`config.mk`:
```
export PLATFORM = ihp-sg13g2
export DESIGN_NAME = dp_keyword_detector
export DESIGN_NICKNAME = d
export VERILOG_FILES = /design/src/rtl/dp_pkg.sv /design/src/rtl/dp_score_mem.sv /design/src/rtl/dp_keyword_detector.sv
export SDC_FILE = /design/constraint.sdc
export NUM_CORES = 2
export LEC_CHECK = 0
export BUFFER_PORTS_ARGS = -buffer_cell sg13g2_buf_2
export CORE_ASPECT_RATIO = 2
export CORE_UTILIZATION = 64
export DETAILED_ROUTE_END_ITERATION = 8
export PLACE_DENSITY = 0.86
export REMOVE_ABC_BUFFERS = 1
export SKIP_LAST_GASP = 1
export SYNTH_ARGS = -nofsm -noshare
export SYNTH_HDL_FRONTEND = slang
export SYNTH_SLANG_ARGS = --single-unit
```
`constraint.sdc`:
```
create_clock -name clk -period 28.4 [get_ports clk]
set_clock_uncertainty 0.15 [all_clocks]
set_input_delay 2.84 -clock clk [delete_from_list [all_inputs] [get_ports clk]]
set_output_delay 2.84 -clock clk [all_outputs]
set_load 0.005 [all_outputs]
```
`src/rtl/dp_pkg.sv`:
```
// ============================================================================
//  Module      : dp_pkg
//  Description : Shared types and arithmetic helpers for the DP keyword
//                detector. Scores are carried in a fixed 32-bit working type
//                and clamped to the accumulator width passed in by the caller.
//  Revision    : 1.0 - initial release
// ============================================================================
`default_nettype none

package dp_pkg;

  // Default signed accumulator width; must hold the detection threshold.
  localparam int ACCW = 24;

  // Working width for intermediate arithmetic (accumulator width must be < WIDE).
  localparam int WIDE = 32;

  typedef logic signed [WIDE-1:0] wide_t;

  // Signed add of a and b, saturated to the signed range of a w-bit number.
  // Inputs are assumed already within that range (or small penalties), so a
  // single guard bit is enough to catch overflow.
  function automatic wide_t sat_add(input wide_t a, input wide_t b, input int w);
    logic signed [WIDE:0] sum;
    logic signed [WIDE:0] one;
    logic signed [WIDE:0] hi;
    logic signed [WIDE:0] lo;
    one = {{WIDE{1'b0}}, 1'b1};
    sum = {a[WIDE-1], a} + {b[WIDE-1], b};
    hi  = (one <<< (w - 1)) - one;
    lo  = ~hi;                        // -2^(w-1) in two's complement
    if (sum > hi) begin
      return hi[WIDE-1:0];
    end else if (sum < lo) begin
      return lo[WIDE-1:0];
    end
    return sum[WIDE-1:0];
  endfunction

  function automatic wide_t smax(input wide_t a, input wide_t b);
    return (a > b) ? a : b;
  endfunction

endpackage

`default_nettype wire

```
`src/rtl/dp_score_mem.sv`:
```
// ============================================================================
//  Module      : dp_score_mem
//  Description : DEPTH x WIDTH cumulative-score storage. Asynchronous read and
//                synchronous write at one shared address, plus a single-cycle
//                clear of every entry (clear wins over a same-cycle write).
//  Ports       : clk     in   clock, rising edge
//                reset   in   asynchronous active-high reset, zeroes storage
//                addr    in   read/write index
//                rd_data out  entry at addr (combinational)
//                wr_en   in   write wr_data to addr on this edge
//                wr_data in   value to write
//                clr     in   zero all entries on this edge
//  Revision    : 1.0 - initial release
// ============================================================================
`default_nettype none

module dp_score_mem #(
  parameter int DEPTH = 35,
  parameter int WIDTH = 24,
  parameter int AW    = 6
) (
  input  logic                    clk,
  input  logic                    reset,
  input  logic [AW-1:0]           addr,
  output logic signed [WIDTH-1:0] rd_data,
  input  logic                    wr_en,
  input  logic signed [WIDTH-1:0] wr_data,
  input  logic                    clr
);

  logic signed [WIDTH-1:0] d [DEPTH];

  assign rd_data = d[addr];

  always_ff @(posedge clk or posedge reset) begin
    if (reset) begin
      for (int i = 0; i < DEPTH; i++) begin
        d[i] <= '0;
      end
    end else if (clr) begin
      for (int i = 0; i < DEPTH; i++) begin
        d[i] <= '0;
      end
    end else if (wr_en) begin
      d[addr] <= wr_data;
    end
  end

endmodule

`default_nettype wire

```
`src/rtl/dp_keyword_detector.sv`:
```
// ============================================================================
//  Module      : dp_keyword_detector
//  Description : Left-to-right Viterbi-style keyword matcher. Each frame brings
//                TMPSIZE serial signed state scores; the cumulative path score
//                of every template state is updated in place and a detection
//                is flagged when the final state reaches DETECTED.
//  Ports       : clk       in   clock, rising edge
//                reset     in   asynchronous active-high reset
//                vec_in    in   signed score of the current state index
//                dv_in     in   one-cycle strobe, vec_in valid
//                vad_in    in   voice activity, sampled with state 0
//                result_dv out  one-cycle strobe, result/vad_out valid
//                result    out  1 = keyword detected in this frame
//                vad_out   out  voice activity of the reported frame
//  Revision    : 1.0 - initial release
// ============================================================================
`default_nettype none

module dp_keyword_detector
  import dp_pkg::*;
#(
  parameter int BIT      = 11,
  parameter int HPENALTY = 0,
  parameter int VPENALTY = 0,
  parameter int DETECTED = 65536,
  parameter int TMPSIZE  = 35,
  parameter int ACCW     = dp_pkg::ACCW
) (
  input  logic           clk,
  input  logic           reset,
  input  logic [BIT-1:0] vec_in,
  input  logic           dv_in,
  input  logic           vad_in,
  output logic           result_dv,
  output logic           result,
  output logic           vad_out
);

  localparam int            IW       = (TMPSIZE > 1) ? $clog2(TMPSIZE) : 1;
  localparam logic [IW-1:0] LAST_IDX = IW'(TMPSIZE - 1);

  logic [IW-1:0]          idx;
  logic signed [ACCW-1:0] prev;        // old D[idx-1], captured before overwrite
  logic signed [ACCW-1:0] rd_data;
  logic signed [ACCW-1:0] wr_data;
  logic                   vad_lat;
  logic                   s1_dv;
  logic                   s1_det;
  logic                   s1_vad;

  wide_t score_w, cur_w, prev_w, stay_w, adv_w, upd_w;
  logic  is_first, is_last, frame_vad, hit, clr;

  dp_score_mem #(
    .DEPTH (TMPSIZE),
    .WIDTH (ACCW),
    .AW    (IW)
  ) u_mem (
    .clk     (clk),
    .reset   (reset),
    .addr    (idx),
    .rd_data (rd_data),
    .wr_en   (dv_in),
    .wr_data (wr_data),
    .clr     (clr)
  );

  // Recurrence datapath for the element at idx.
  always_comb begin
    is_first  = (idx == '0);
    is_last   = (idx == LAST_IDX);
    score_w   = {{(WIDE-BIT){vec_in[BIT-1]}}, vec_in};
    cur_w     = {{(WIDE-ACCW){rd_data[ACCW-1]}}, rd_data};
    prev_w    = {{(WIDE-ACCW){prev[ACCW-1]}}, prev};
    stay_w    = sat_add(cur_w, wide_t'(-HPENALTY), ACCW);
    // State 0 may be entered fresh on any frame: its "advance" source is 0.
    adv_w     = is_first ? '0 : sat_add(prev_w, wide_t'(-VPENALTY), ACCW);
    upd_w     = sat_add(score_w, smax(stay_w, adv_w), ACCW);
    wr_data   = upd_w[ACCW-1:0];
    hit       = (upd_w >= wide_t'(DETECTED));
    // With a single-state template the vad sample and frame end coincide.
    frame_vad = is_first ? vad_in : vad_lat;
    // Clearing on the final element's edge means the next frame's state 0
    // always reads zeroed scores, even when it follows immediately.
    clr       = dv_in & is_last & (hit | ~frame_vad);
  end

  always_ff @(posedge clk or posedge reset) begin
    if (reset) begin
      idx       <= '0;
      prev      <= '0;
      vad_lat   <= 1'b0;
      s1_dv     <= 1'b0;
      s1_det    <= 1'b0;
      s1_vad    <= 1'b0;
      result_dv <= 1'b0;
      result    <= 1'b0;
      vad_out   <= 1'b0;
    end else begin
      s1_dv <= 1'b0;
      if (dv_in) begin
        prev <= rd_data;
        idx  <= is_last ? '0 : idx + 1'b1;
        if (is_first) begin
          vad_lat <= vad_in;
        end
        if (is_last) begin
          s1_dv  <= 1'b1;
          s1_det <= hit;
          s1_vad <= frame_vad;
        end
      end
      result_dv <= s1_dv;
      if (s1_dv) begin
        result  <= s1_det;
        vad_out <= s1_vad;
      end
    end
  end

endmodule

`default_nettype wire

```
==> out/metrics.yaml <==
postCtsSetupRepairBufs: 0
hp-class: "flop to flop"
synthesis.area_sq_um: 92190
cts_tree: "built"
grt-busiest-layer: "Metal2"
worst-path-stages: 39
drv_slew: 0
status: "finished with violations"
finalInstanceArea_sq_um: 94290
use_metal2_pct: 45.69
post_synth.cell_area_avg_sq_um: 16.30
finalSetupTns_ns: 0
syn_inst: 5654
yosysUniqueCellTypes: 43
hpwl_um: 191700
cts_repair_resize_count: 0
drv_fanout: 1
track_usage_pct: 18.14
io_pins: 18
rows: 141
synth_top_cell_area_share_pct: 46.61
drt_pass1_iterations: 5
design.core.area_sq_um: 142800
yosysTopAreaCell: "dfrbpq_1"
final_core_util_pct: 66.05
layout_commonest_cell: "nand2_1"
start_kind: "flop"
drtAntennaViolNets: 0
clock_sinks: 877
synth_seq_area_share_pct: 46.61
die_w_um: 303.4
failed_checks: "fanout limit"
crit_family: "buffers and inverters"
grt_setup_unrepaired: "no"
die_area_sq_um: 173400
final_cell_mix: "nand2_1, o21ai_1, dfrbpq_1"
ys_ff_latch: 877
critPathMaxStageDelay_ns: 0.51
io_buffer_count: 17
drive_gt1_share_pct: 3.149
drt-metal2-wl_um: 104600
antenna_cells: 0
worstSetupPathType: "flop to flop"
synth_area_leaders: "dfrbpq_1, nand2_1, o21ai_1"
worstMarginPinSlew_ns: 1.348
clk_pin_slew_ns: 0.03
fin_hold_ws_ns: 0.09752
drt_iter0_drc: 6179
clk_latency_ns: 0.37
drc: 0
use_metal3_pct: 20.99
slowest_stage: "a221oi_1"
gp_congestion: 0.6799
cp-end-kind: "flop"
yosys_warnings: 1
antenna_found_initial: 0
setup_viol: 0
grt_pass1_vias: 42780
gr-total-overflow: 0
tap_cells: 0
grt_max_degree: 17
syn2layout_area_growth_pct: 2.279
wl_um: 249400
die_y_um: 571.7
h-tree-depth: 4
nets: 5953
hold_path_depth: 0
dr_wl_metal3_um: 84920
fin_crit_sh_pct: 31.32
routed_via_density: 8.114
critical_path_buf_inv_count: 20
hold_viol: 0
max_freq_mhz: 112.4
wl_per_cell_um: 42.00
cp_data_arrival_time_ns: 8.97
vias: 48190
root_buffer: "buf_16"
grt.metal4_usage_pct: 9.441
drv_cap: 0
cts_buffers: 127
start_util_pct: 64.58
cp_max_fo: 8
post_dp_cell_area_sq_um: 88410
routed-wl-metal4_um: 58360
reg2reg_depth: 39
relSlewSlack_pct: 46.24
grt_pass1_wl_um: 356100
fill_cells: 6470
crit_path_frequent_cell: "buf_1"
period_needed_ns: 8.894
critical_path_required_ns: 28.48
cts_hold_buffers: 0
clk_path_buf_depth: 3
## registers in the layout, indices dropped and copies added, names as in the netlist
signal and cells:
idx 6, prev 24, result 1, result_dv 1
s1_det 1, s1_dv 1, s1_vad 1, u_mem.d 840
vad_lat 1, vad_out 1
## final timing paths
check	start	end	slack, ns
min in group asynchronous	reset	u_mem.d[288]	2.84
worst min-delay path	s1_dv	result_dv	0.1
max in group asynchronous	reset	prev[13]	23.29
worst min register to register	s1_dv	result_dv	0.1
worst max register to register	idx[1]	u_mem.d[295]	19.51
worst max-delay path	idx[1]	u_mem.d[295]	19.51
## synthesized netlist by cell type
cell	instances
nand2_1	1681
o21ai_1	1044
dfrbpq_1	877
buf_1	310
mux2_1	211
nor2_1	175
nand2b_1	145
buf_8	112
a21oi_1	109
buf_2	101
buf_4	87
mux4_1	82
inv_1	77
nand3_1	75
a221oi_1	73
a22oi_1	73
buf_16	60
and2_1	59
xnor2_1	42
nand4_1	28
nor3_1	28
or2_1	28
a21o_1	25
and4_1	24
nor4_1	24
and3_1	18
nor2b_1	17
nand3b_1	13
nor4_2	12
nor2_2	8
nor3_2	6
or3_1	6
or4_1	6
a21oi_2	4
xor2_1	4
inv_2	2
nand2_2	2
a21o_2	1
and3_2	1
inv_4	1
mux2_2	1
nand2b_2	1
nor2b_2	1
## layout make-up
cell class / count / area [sq um] / share of cell area, %
sequential: 877 / 42960 / 45.57
multi-input combinational: 4027 / 38990 / 41.35
timing repair buffer: 825 / 6018 / 6.383
clock buffer: 130 / 5875 / 6.231
inverter: 80 / 444.5 / 0.4715
## layer usage
metal   part of all wire, %  vias up
Metal5                 0.61        -
Metal4                   23      246
Metal3                   34     4959
Metal2                   42    22660
Metal1                    -    20320
## through the flow
step / cells / setup WS (ns)
4_1_cts: 5939 / 19.95
3_5_place_dp: 5809 / 19.97
3_3_place_gp: 5809 / 20.25
5_1_grt: 5939 / 19.23
2_1_floorplan: 4984 / -10.66
6_report: 5939 / 19.51
## cell families after synthesis
logic type,count (synthesis),synth area share (%)
AOI/OAI and AO/OA,1329,13.78
xor gates and xnor gates,46,0.7243
buffers and inverters,750,11.10
DFF,877,46.61
muxes,294,7.564
and+or+nand+nor,2358,20.22
Power is left out: the tool's default activity adds up to more than one toggle a clock period on the data nets, which glitch-free logic cannot reach.
